[config.mk]
export PLATFORM = asap7
export DESIGN_NAME = noc_packet_injector
export DESIGN_NICKNAME = d
export VERILOG_FILES = /design/src/rtl/noc_packet_injector.sv
export SDC_FILE = /design/constraint.sdc
export NUM_CORES = 1
export LEC_CHECK = 0
export BUFFER_PORTS_ARGS = -buffer_cell BUFx3_ASAP7_75t_R
export CORE_MARGIN = 1
export CORE_UTILIZATION = 59
export CORNER = WC
export CTS_BUF_LIST = BUFx8_ASAP7_75t_R
export DETAILED_ROUTE_END_ITERATION = 7
export PLACE_DENSITY_LB_ADDON = 0.12
export SLEW_MARGIN = 5
export SYNTH_ARGS = -nofsm -noshare
export SYNTH_HDL_FRONTEND = slang
export SYNTH_SLANG_ARGS = --single-unit
[constraint.sdc]
# times in ps, capacitances in fF
create_clock -name clk -period 630 [get_ports clk]
set_input_delay 63 -clock clk [delete_from_list [all_inputs] [get_ports clk]]
set_output_delay 63 -clock clk [all_outputs]
set_load 5 [all_outputs]
[src/rtl/noc_packet_injector.sv]
// -----------------------------------------------------------------------------
// noc_packet_injector
//
// Source-side packetizer for the local input port of a 2D-mesh NoC router.
// A packet request (destination + body length) is turned into one header flit
// carrying the first-hop routing direction, followed by `req_length` body
// flits taken from the data stream. Routers further along compute every later
// hop from the header routing field; only the first hop is computed here, using
// the same X-first-then-Y rule. Flow control toward the router is credit based.
//
// The file also holds package `noc`, which defines the coordinate and
// direction types shared with the router.
//
// Parameters
//   FlitWidth  flit payload width, excluding the head/tail preamble (>= 21 so
//              the header fields fit)
//   Credits    depth of the router local input buffer; credit counter reset value
//
// Ports
//   clk              clock
//   rst              asynchronous, active-low reset
//   position         this router's x,y coordinates (static after init)
//   req_valid/ready  packet request handshake
//   req_destination  destination x,y
//   req_length       number of body flits (0..255)
//   data_valid/ready body word handshake
//   data_in          body word
//   flit_valid       flit_out valid (never back-pressured)
//   flit_out         {head, tail, payload}
//   credit_in        one-cycle pulse per freed router buffer slot
//   drop_pulse       one-cycle pulse when a self-addressed request is dropped
//                    (only present when NOC_INJECTOR_LOOPBACK_EN is undefined)
//
// Configuration macro: NOC_INJECTOR_LOOPBACK_EN
//   defined   : destination == own position routes goLocal and is injected
//   undefined : such packets are accepted and swallowed (body words consumed,
//               nothing emitted, credits untouched, drop_pulse at the request)
// -----------------------------------------------------------------------------

package noc;

  typedef struct packed {
    logic [3:0] x;
    logic [3:0] y;
  } xy_t;

  typedef enum logic [4:0] {
    goLocal = 5'b00001,
    goEast  = 5'b00010,
    goWest  = 5'b00100,
    goNorth = 5'b01000,
    goSouth = 5'b10000
  } direction_t;

endpackage

module noc_packet_injector #(
  parameter int FlitWidth = 64,
  parameter int Credits   = 4
) (
  input  logic                 clk,
  input  logic                 rst,
  input  noc::xy_t             position,
  input  logic                 req_valid,
  output logic                 req_ready,
  input  noc::xy_t             req_destination,
  input  logic [7:0]           req_length,
  input  logic                 data_valid,
  output logic                 data_ready,
  input  logic [FlitWidth-1:0] data_in,
  output logic                 flit_valid,
  output logic [FlitWidth+1:0] flit_out,
  input  logic                 credit_in
`ifndef NOC_INJECTOR_LOOPBACK_EN
  ,
  output logic                 drop_pulse
`endif
);

  localparam int CW = $clog2(Credits + 1);

  localparam logic [1:0] StIdle = 2'd0;
  localparam logic [1:0] StHead = 2'd1;
  localparam logic [1:0] StBody = 2'd2;

  logic [1:0]           state;
  noc::xy_t             pos_q;
  noc::xy_t             dest_q;
  logic [7:0]           len_q;
  logic [7:0]           rem_q;
  logic [4:0]           route_q;
  logic                 drop_q;
  logic [CW-1:0]        credits_q;

  logic [4:0]           route;
  logic                 drop_now;
  logic                 req_fire;
  logic                 data_fire;
  logic                 have_credit;
  logic                 head_send;
  logic                 body_send;
  logic                 flit_send;
  logic [FlitWidth-1:0] header_payload;

  // Position is registered so routing sees it one cycle after it changes.
  always_ff @(posedge clk or negedge rst) begin
    if (!rst) begin
      pos_q <= '0;
    end else begin
      pos_q <= position;
    end
  end

  // First hop: resolve X completely before Y; equal coordinates stay local.
  always_comb begin
    route = noc::goLocal;
    if (pos_q.x > req_destination.x) begin
      route = noc::goWest;
    end else if (pos_q.x < req_destination.x) begin
      route = noc::goEast;
    end else if (pos_q.y > req_destination.y) begin
      route = noc::goNorth;
    end else if (pos_q.y < req_destination.y) begin
      route = noc::goSouth;
    end
  end

`ifdef NOC_INJECTOR_LOOPBACK_EN
  assign drop_now = 1'b0;
`else
  // Self-addressed packets would bounce straight back into this port, so they
  // are swallowed here instead of being injected.
  assign drop_now   = (req_destination == pos_q);
  assign drop_pulse = req_fire && drop_now;
`endif

  assign have_credit = (credits_q != '0);
  assign req_ready   = (state == StIdle);
  // A dropped packet still drains its body words but never needs a credit.
  assign data_ready  = (state == StBody) && (drop_q || have_credit);
  assign req_fire    = req_valid && req_ready;
  assign data_fire   = data_valid && data_ready;
  assign head_send   = (state == StHead) && !drop_q && have_credit;
  assign body_send   = data_fire && !drop_q;
  assign flit_send   = head_send || body_send;

  // Header payload: routing in the low bits, then destination, then source.
  always_comb begin
    header_payload        = '0;
    header_payload[4:0]   = route_q;
    header_payload[12:5]  = dest_q;
    header_payload[20:13] = pos_q;
  end

  // Packet sequencing: latch the request, emit the header, then count down
  // the body flits. rem_q holds the number of body flits still to send.
  always_ff @(posedge clk or negedge rst) begin
    if (!rst) begin
      state   <= StIdle;
      dest_q  <= '0;
      len_q   <= '0;
      rem_q   <= '0;
      route_q <= noc::goLocal;
      drop_q  <= 1'b0;
    end else begin
      case (state)
        StIdle: begin
          if (req_fire) begin
            dest_q  <= req_destination;
            len_q   <= req_length;
            rem_q   <= req_length;
            route_q <= route;
            drop_q  <= drop_now;
            state   <= StHead;
          end
        end
        StHead: begin
          if (drop_q || have_credit) begin
            state <= (len_q == 8'd0) ? StIdle : StBody;
          end
        end
        StBody: begin
          if (data_fire) begin
            rem_q <= rem_q - 8'd1;
            if (rem_q == 8'd1) begin
              state <= StIdle;
            end
          end
        end
        default: state <= StIdle;
      endcase
    end
  end

  // Registered flit output; flit_out keeps its last value while not valid.
  always_ff @(posedge clk or negedge rst) begin
    if (!rst) begin
      flit_valid <= 1'b0;
      flit_out   <= '0;
    end else begin
      flit_valid <= flit_send;
      if (head_send) begin
        flit_out <= {1'b1, (len_q == 8'd0), header_payload};
      end else if (body_send) begin
        flit_out <= {1'b0, (rem_q == 8'd1), data_in};
      end
    end
  end

  // Credit counter. A returned credit only becomes usable next cycle because
  // the send decision looks at the registered count. Returning a credit into
  // a full counter is an environment error and is ignored (saturates).
  always_ff @(posedge clk or negedge rst) begin
    if (!rst) begin
      credits_q <= CW'(Credits);
    end else begin
      case ({flit_send, credit_in})
        2'b10: credits_q <= credits_q - CW'(1);
        2'b01: begin
          if (credits_q != CW'(Credits)) begin
            credits_q <= credits_q + CW'(1);
          end
        end
        default: credits_q <= credits_q;
      endcase
    end
  end

endmodule
==> flow_metrics.env, run 1 <==
export IMPL_wirelength_mm=1.573
export IMPL_power_density_nw_per_um2=8034
export IMPL_yosys_area_top_type_share_pct=55.91
export IMPL_netlist_area_um2=74.58
export IMPL_worstSetupPathType="reg2reg"
export IMPL_antenna_cells=0
export IMPL_cp_required_ps=681
export IMPL_die_area_um2=175.4
export IMPL_outcome="complete, no violations"
export IMPL_cap_violations=0
export IMPL_rsz0062_at_grt="false"
export IMPL_swShare_pct=39.55
export IMPL_num_fill_cells=596
export IMPL_tns_ps=0
export IMPL_firstDrtPassIters=4
export IMPL_ys_seq_area_share_pct=55.91
export IMPL_synth_largest_area_cell="DFFASRHQNx1"
export IMPL_io_pins=163
export IMPL_tightest_slew_ps=221.4
export IMPL_async_flop_share_pct=100.0
export IMPL_p_sw_mw=0.3055
export IMPL_grt_pass1_vias=5054
export IMPL_cts_buffer_depth=2
export IMPL_wl_per_cell_um=1.932
export IMPL_die_w_um=13.24
export IMPL_ir_drop_mv=6.079
export IMPL_synth_most_common_cell="DFFASRHQNx1"
export IMPL_yosys_top_cells_count="110 x DFFASRHQNx1, 95 x INVx1, 39 x AO22x2, 28 x NOR2x1, 27 x AO21x1"
export IMPL_timing_fmax_mhz=1876
export IMPL_min_period_over_period_pct=84.60
export IMPL_antenna_left=0
export IMPL_total_power_mw=0.7724
export IMPL_area_growth_syn_to_layout_pct=28.91
export IMPL_end_kind="flip-flop"
export IMPL_ys_seq_elements=110
export IMPL_worst_path_max_fanout=38
export IMPL_synth_warnings=1
export IMPL_pwr_share_comb_pct=50.2
export IMPL_drt_m2_wl_um=549
export IMPL_finalSetupViolCount=0
export IMPL_power_share_clock_pct=12.3
export IMPL_drcViolationCount=0
export IMPL_viasPerCell=6.650
export IMPL_hold_viol_final=0
export IMPL_hp_class="in2async"
export IMPL_post_dp_hpwl_mm=1.208
export IMPL_drt_initial_drc_count=135
export IMPL_grt_use_total_pct=11.12
export IMPL_cts_sinks=110
export IMPL_critPathLaunchType="flip-flop"
export IMPL_startpoint="credits_q[0]"
export IMPL_synth_ff_type="DFFASRHQNx1"
export IMPL_dr_wl_m4_um=175
export IMPL_maxSlewHeadroom_pct=30.80
export IMPL_io_buffers=162
export IMPL_clk_latency_ps=79
export IMPL_root_buffer="BUFx8"
export IMPL_cts_tree="built"
export IMPL_seqPwrFrac_pct=37.6
export IMPL_dp_cells=790
export IMPL_place_congestion=0.5381
export IMPL_drive_gt1_share_pct=38.93
export IMPL_die_h_um=13.24
export IMPL_core_area_um2=123.7
export IMPL_power_internal_mw=0.4660
export IMPL_grt_ovfl_total=0
export IMPL_reg2reg_from="credits_q[0]"
export IMPL_start_util_pct=60.27
export IMPL_final_nets=820
export IMPL_cts_buffers_inserted=9
export IMPL_cts_clk_slew_worst_paths_ps=28
export IMPL_synth_area_leaders="DFFASRHQNx1 56%, AO22x2 7.6%, INVx1 5.6%"
export IMPL_slew_violations=0
export IMPL_fin_worst_skew_ps=4.839
export IMPL_h_tree_depth=3
export IMPL_instances_no_fill=814
export IMPL_rows=41
export IMPL_wl_m3_um=751
export IMPL_p_leak_nw=928.5
export IMPL_grt_max_degree=58
export IMPL_period_needed_ps=533.0
export IMPL_via_count=5413
export IMPL_worstPathArrival_ps=584
export IMPL_synth_cell_types=38
export IMPL_syn_area_per_cell_um2=0.1639
export IMPL_syn_instance_count=455
export IMPL_grt_pass1_wl_mm=2.519
-- logic make-up after synthesis --
group,Yosys count,share of synthesized area [%]
and+or+nand+nor,76,9.501
AOI/OAI and AO/OA,137,23.23
adders and majority gates,3,0.5279
other,1,0.05865
xor gates and xnor gates,4,0.8602
DFF,110,55.91
buffers and inverters,124,9.912
-- stage by stage --
step	hold WS, ps	area (um^2)	worst slack [ps]	utilization, %
floorplan	20.16	79.34	213.7	-
global placement	67.83	93.49	116.0	75.55
detailed placement	67.80	93.49	105.8	75.55
CTS	4.987	96.14	97.27	77.70
global route	1.572	96.14	86.21	77.70
finish	2.076	96.14	97.01	77.70
-- placed cells by master, fill, tap and decap left out, types with 6 or more instances in the layout --
master / synthesis / layout
AND2x2: 11 / 11
AND3x1: 8 / 8
AND4x1: 6 / 6
AO21x1: 27 / 27
AO221x1: 14 / 14
AO22x1: 8 / 8
AO22x2: 39 / 39
BUFx2: 12 / 16
BUFx3: 9 / 162
BUFx8: 0 / 9
DFFASRHQNx1: 110 / 110
INVx1: 95 / 96
NOR2x1: 28 / 28
OA21x2: 14 / 14
OA22x2: 9 / 9
OAI21x1: 9 / 9
TIEHIx1: 1 / 110
-- state kept, by name (all words and copies together), names as in the netlist --
name	count
dest_q	8
flit_out	66
route_q	5
credits_q	3
state	2
rem_q	8
drop_q	1
flit_valid	1
len_q	8
header_payload	8
-- metal layers --
metal / GRT usage, % / share of wire (%) / vias up
M7: 0 / 0 / -
M6: 0 / 0 / 0
M5: 4.895 / 6.2 / 0
M4: 3.553 / 11 / 103
M3: 21.54 / 48 / 416
M2: 25.41 / 35 / 2926
M1: - / - / 1968
-- what timing repair did --
item	4_1_cts	5_1_grt
gates resized for setup	0	0
hold endpoints to repair	8	0
hold buffers	8	0
setup buffers	0	0
-- final cells by class --
type | count | area (um^2) | share of cell area, %
Tap cell | 82 | 2.391 | 2.487
Multi-Input combinational cell | 220 | 25.44 | 26.46
Inverter | 97 | 4.272 | 4.443
Timing Repair Buffer | 179 | 15.45 | 16.08
Clock buffer | 9 | 1.575 | 1.638
Sequential cell | 110 | 41.70 | 43.37
Tie cell | 110 | 4.811 | 5.005
Clock inverter | 7 | 0.4957 | 0.5156
-- final timing paths --
check	cells after the start	end	slack (ps)
worst min-delay path	1	flit_out[27]	2
max in group asynchronous	2	flit_out[26]	434
worst min register to register	1	route_q[4]	83
worst max register to register	6	credits_q[1]	97
min in group clk	2	header_payload[18]	7
worst max-delay path	6	credits_q[1]	97
-- critical path, stage by stage, from the launching register on --
cell	delay, ps
DFFASRHQNx1	128
AND3x2	58
OR4x1	91
AND2x4	79
INVx2	66
AO21x1	43
XNOR2x2	35
-- power groups by stage --
stage / combinational [mW] / clock, mW / sequential [mW]
floorplan: 0.306 / 0 / 0.285
global placement: 0.381 / 0 / 0.293
detailed placement: 0.386 / 0 / 0.294
CTS: 0.389 / 0.0952 / 0.290
global route: 0.404 / 0.0997 / 0.294
finish: 0.388 / 0.0946 / 0.290
Note: power is estimated with default switching activity, not from simulation.
==> run 2: changes to the inputs <==
- CORE_UTILIZATION: 59 -> 50
- clock period: 630 -> 460 ps (I/O delays scaled with it)
==> run 2 against run 1 <==
Compared with the run above: the flow now finishes with violations (negative setup slack); wire length rose by 6.4%; critical path depth stayed put; critical endpoint is now drop_pulse; setup slack lost 120 ps; clock power rose by 38%; count of clock-buffer cells in the layout increased by 1; largest cell class unchanged; cell count increased by 12%; core utilization fell by 6.0 points.
==> flow_metrics.env, run 2 (synthesized netlist as in run 1, its figures left out) <==
export IMPL_h_tree_depth=3
export IMPL_place_ws_ps=18.12
export IMPL_final_common_cell="BUFx3"
export IMPL_cts_tree="built"
export IMPL_hp_class="in2reg"
export IMPL_largest_register_ffs=66
export IMPL_power_density_nw_per_um2=10410
export IMPL_antenna_cells=0
export IMPL_worst_path_max_fanout=3
export IMPL_die_h_um=14.21
export IMPL_antenna_left=0
export IMPL_p_leak_nw=1031
export IMPL_max_stage_delay_ps=110
export IMPL_place_congestion=0.5801
export IMPL_grt_max_degree=62
export IMPL_grt_use_total_pct=10.22
export IMPL_cpMostUsedCell="BUFx3"
export IMPL_setup_ws_ps=-20.12
export IMPL_period_needed_ps=480.1
export IMPL_cap_violations=0
export IMPL_drcViolationCount=0
export IMPL_hold_viol_final=0
export IMPL_via_count=5777
export IMPL_rsz0062_at_grt="true"
export IMPL_crit_family="simple AND/OR/NAND/NOR gates"
export IMPL_slew_violations=0
export IMPL_rrSetupSlack_ps=11
export IMPL_finalSetupViolCount=1
export IMPL_viasPerCell=6.341
export IMPL_grt_pass1_wl_mm=2.613
export IMPL_num_fill_cells=758
export IMPL_die_area_um2=202.0
export IMPL_core_area_um2=144.3
export IMPL_cts_buffer_depth=2
export IMPL_worstPathArrival_ps=434
export IMPL_violations="negative setup slack"
export IMPL_final_nets=912
export IMPL_crit_buf_inv=3
export IMPL_clk_latency_ps=78
export IMPL_min_period_over_period_pct=104.4
export IMPL_fin_hold_ws_ps=3.181
export IMPL_dp_cells=803
export IMPL_wirelength_mm=1.674
export IMPL_cts_clk_slew_worst_paths_ps=28
export IMPL_finish_utilization_pct=71.66
export IMPL_wl_per_cell_um=1.838
export IMPL_drt_initial_drc_count=155
export IMPL_instances_no_fill=911
export IMPL_drive_gt1_share_pct=45.81
export IMPL_start_util_pct=51.67
export IMPL_io_pins=163
export IMPL_grt_ovfl_total=0
export IMPL_fin_worst_skew_ps=4.425
export IMPL_maxSlewHeadroom_pct=39.39
export IMPL_area_growth_syn_to_layout_pct=38.69
export IMPL_critPathLaunchType="flip-flop"
export IMPL_cts_sinks=110
export IMPL_final_cell_mix="164 x BUFx3, 110 x DFFASRHQNx1, 110 x TIEHIx1, 102 x BUFx2, 96 x INVx1"
export IMPL_firstDrtPassIters=4
export IMPL_die_w_um=14.21
export IMPL_io_buffers=162
export IMPL_rows=44
export IMPL_worstSetupPathType="reg2out"
export IMPL_cp_slowest_cell="DFFASRHQNx1"
export IMPL_root_buffer="BUFx8"
export IMPL_ir_drop_mv=2.868
export IMPL_tightest_slew_ps=194.0
export IMPL_cp_required_ps=414
export IMPL_outcome="complete, but fails checks"
export IMPL_total_power_mw=1.077
export IMPL_grt_pass1_vias=5424
export IMPL_end_kind="primary output"
export IMPL_cts_buffers_inserted=9
export IMPL_timing_fmax_mhz=2083
export IMPL_cp_cell_sequence="BUFx3 -> AND2x4 -> OR4x1 -> OR3x1 -> INVx1 -> BUFx3"
export IMPL_largest_register="flit_out"
export IMPL_post_dp_hpwl_mm=1.220
-- run 2: cell count changes in the layout (fill, tap and decap cells not counted), sizes merged --
cell	change
BUF	+93
INV	-2
-- run 2: power breakdown --
part / internal (mW) / switching [mW]
Clock: 0.0606 / 0.0705
Combinational: 0.250 / 0.303
Sequential: 0.344 / 0.0468
-- run 2: metrics by stage --
stage	TNS, ps	cell area (um^2)
global placement	0	94.43
global route	-31.07	103.4
floorplan	0	79.34
CTS	-23.84	102.2
finish	-20.12	103.4
detailed placement	0	94.43
-- run 2: cell type report --
cell class	instances	area [um^2]	area share (%)
tap	88	2.566	2.481
multi-input combinational	220	25.56	24.71
inverter	97	4.272	4.130
tie	110	4.811	4.652
sequential	110	41.70	40.32
clock buffer	10	1.750	1.692
clock inverter	5	0.3208	0.3101
timing repair buffer	271	22.45	21.71
-- run 2: what timing repair did --
action | in CTS | in global routing
setup buffers | 6 | 6
hold endpoints to repair | 69 | 9
setup endpoints to repair | 1 | 1
resized for setup | 0 | 2
pin swaps | 3 | 3
cloned | 0 | 0
hold buffers | 72 | 9
-- run 2: per-layer routing --
layer	up-vias	global-route usage [%]	routed length [um]
M1	2151	-	-
M2	3117	23.19	578
M3	408	19.98	796
M4	101	3.268	203
M5	0	3.953	95
M6	0	0	0
M7	-	0	0
-- run 2: worst paths after layout --
kind / start / end / cells after the start
max: header_payload[16] / drop_pulse / 6
min: data_in[12] / flit_out[12] / 2
max reg2reg: credits_q[2] / flit_out[51] / 5
min reg2reg: route_q[2] / route_q[2] / 1
max in group asynchronous: rst / flit_out[33] / 3
min in group asynchronous: rst / flit_out[50] / 2
==> run 3: changes to the inputs <==
- CORE_ASPECT_RATIO: default -> 0.75
==> run 3 against run 2 <==
Compared with the run above: the run still ends with negative setup slack unresolved; first-iteration DRC count increased by 1.3%; cell count decreased by 0.55%; hold slack better by 2.6 ps; combinational power barely moved; count of clock-buffer cells in the layout is the same; power up 1.3%; critical endpoint unchanged; highest routed layer unchanged.
==> flow_metrics.env, run 3 (synthesized netlist as in run 1, its figures left out) <==
export IMPL_total_power_mw=1.090
export IMPL_area_growth_syn_to_layout_pct=39.24
export IMPL_endpoint="drop_pulse"
export IMPL_cts_buffers_inserted=9
export IMPL_violations="negative setup slack"
export IMPL_wl_per_cell_um=1.875
export IMPL_ir_drop_mv=4.240
export IMPL_instances_no_fill=906
export IMPL_die_h_um=12.58
export IMPL_outcome="complete, but fails checks"
export IMPL_worst_path_stages=6
export IMPL_clk_latency_ps=81
export IMPL_drt_initial_drc_count=157
export IMPL_fin_worst_skew_ps=5.215
export IMPL_slew_violations=0
export IMPL_worstPathArrival_ps=435
export IMPL_cp_slowest_cell="DFFASRHQNx1"
export IMPL_reg2regPathDepth=5
export IMPL_finalInstanceArea_um2=103.8
export IMPL_place_area_um2=94.19
export IMPL_crit_buf_inv=2
export IMPL_root_buffer="BUFx8"
export IMPL_via_count=5896
export IMPL_cp_required_ps=414
export IMPL_grt_pass1_vias=5592
export IMPL_critPathLaunchType="flip-flop"
export IMPL_worst_path_max_fanout=3
export IMPL_antenna_cells=0
export IMPL_tightest_slew_ps=214.3
export IMPL_hp_class="in2reg"
export IMPL_tns_ps=-21.38
export IMPL_startpoint="header_payload[16]"
export IMPL_r2r_end="flit_out[14]"
export IMPL_rsz0062_at_grt="true"
export IMPL_wirelength_mm=1.699
export IMPL_die_area_um2=202.5
export IMPL_drive_gt1_share_pct=46.27
export IMPL_post_dp_hpwl_mm=1.221
export IMPL_start_util_pct=51.77
export IMPL_die_w_um=16.10
export IMPL_cts_buffer_depth=2
export IMPL_reg2reg_from="state[0]"
export IMPL_grt_ovfl_total=0
export IMPL_end_kind="primary output"
export IMPL_grt_pass1_wl_mm=2.774
export IMPL_place_congestion=0.5733
export IMPL_rrSetupSlack_ps=31
export IMPL_antenna_left=0
export IMPL_cap_violations=0
export IMPL_power_density_nw_per_um2=10500
export IMPL_core_area_um2=144.1
export IMPL_max_stage_delay_ps=95
export IMPL_final_nets=918
export IMPL_maxSlewHeadroom_pct=33.03
export IMPL_dp_cells=793
export IMPL_timing_fmax_mhz=2077
export IMPL_final_common_cell="BUFx3"
export IMPL_h_tree_depth=3
export IMPL_cp_cell_sequence="OAI22x1 -> AO221x1 -> OR4x1 -> OR3x1 -> INVx1 -> BUFx3"
export IMPL_final_cell_mix="164 x BUFx3, 110 x DFFASRHQNx1, 110 x TIEHIx1, 109 x BUFx2, 95 x INVx1"
export IMPL_grt_max_degree=67
export IMPL_setup_ws_ps=-21.38
export IMPL_firstDrtPassIters=4
export IMPL_min_period_over_period_pct=104.6
export IMPL_largest_register_ffs=66
export IMPL_period_needed_ps=481.4
export IMPL_worstSetupPathType="reg2out"
export IMPL_viasPerCell=6.508
export IMPL_io_buffers=162
export IMPL_grt_use_total_pct=10.42
export IMPL_largest_register="flit_out"
export IMPL_hp_start="data_in[15]"
export IMPL_rows=38
export IMPL_finalSetupViolCount=1
export IMPL_cts_sinks=110
export IMPL_drcViolationCount=0
export IMPL_p_leak_nw=1040
export IMPL_hold_viol_final=0
export IMPL_io_pins=163
export IMPL_crit_family="simple AND/OR/NAND/NOR gates"
export IMPL_cts_tree="built"
export IMPL_cts_clk_slew_worst_paths_ps=28
export IMPL_place_ws_ps=33.34
[run 3: area by class of cell]
class	count	area, um^2
tap	76	2.216
sequential	110	41.70
multi-input combinational	220	25.50
fill	739	40.21
inverter	97	4.272
timing repair buffer	277	22.85
clock inverter	6	0.7436
clock buffer	10	1.750
tie	110	4.811
[run 3: how the worst min path moves through the flow]
stage / cells after the start / endpoint / slack (ps)
detailed placement: 1 / header_payload[13] / 51
floorplan: 0 / credits_q[2] / 3
global route: 2 / flit_out[15] / 3
CTS: 2 / flit_out[20] / 0.8
global placement: 1 / header_payload[19] / 51
finish: 2 / flit_out[15] / 6
[run 3: where the power goes]
group	internal (mW)	switching, mW	total [mW]
logic	0.252	0.305	0.557
registers	0.344	0.0481	0.393
clock network	0.0634	0.0767	0.140
[run 3: timing repair]
item,4_1_cts,5_1_grt
setup endpoints to repair,1,2
setup buffers,6,8
resized for setup,0,1
hold endpoints to repair,77,2
pin swaps,4,2
hold buffers,81,2
[run 3: layer usage]
layer / wire (um) / global-route usage, % / vias up
M1: - / - / 2164
M7: 0 / 0 / -
M5: 77 / 3.307 / 0
M3: 810 / 19.95 / 436
M4: 199 / 4.415 / 94
M6: 0 / 0 / 0
M2: 611 / 23.93 / 3202
[run 3: per-stage QoR]
step	utilization, %	hold slack [ps]
3_3_place_gp	65.38	50.76
6_report	72.09	5.745
3_5_place_dp	65.38	50.85
2_1_floorplan	-	3.158
5_1_grt	72.09	2.554
4_1_cts	71.54	0.7953
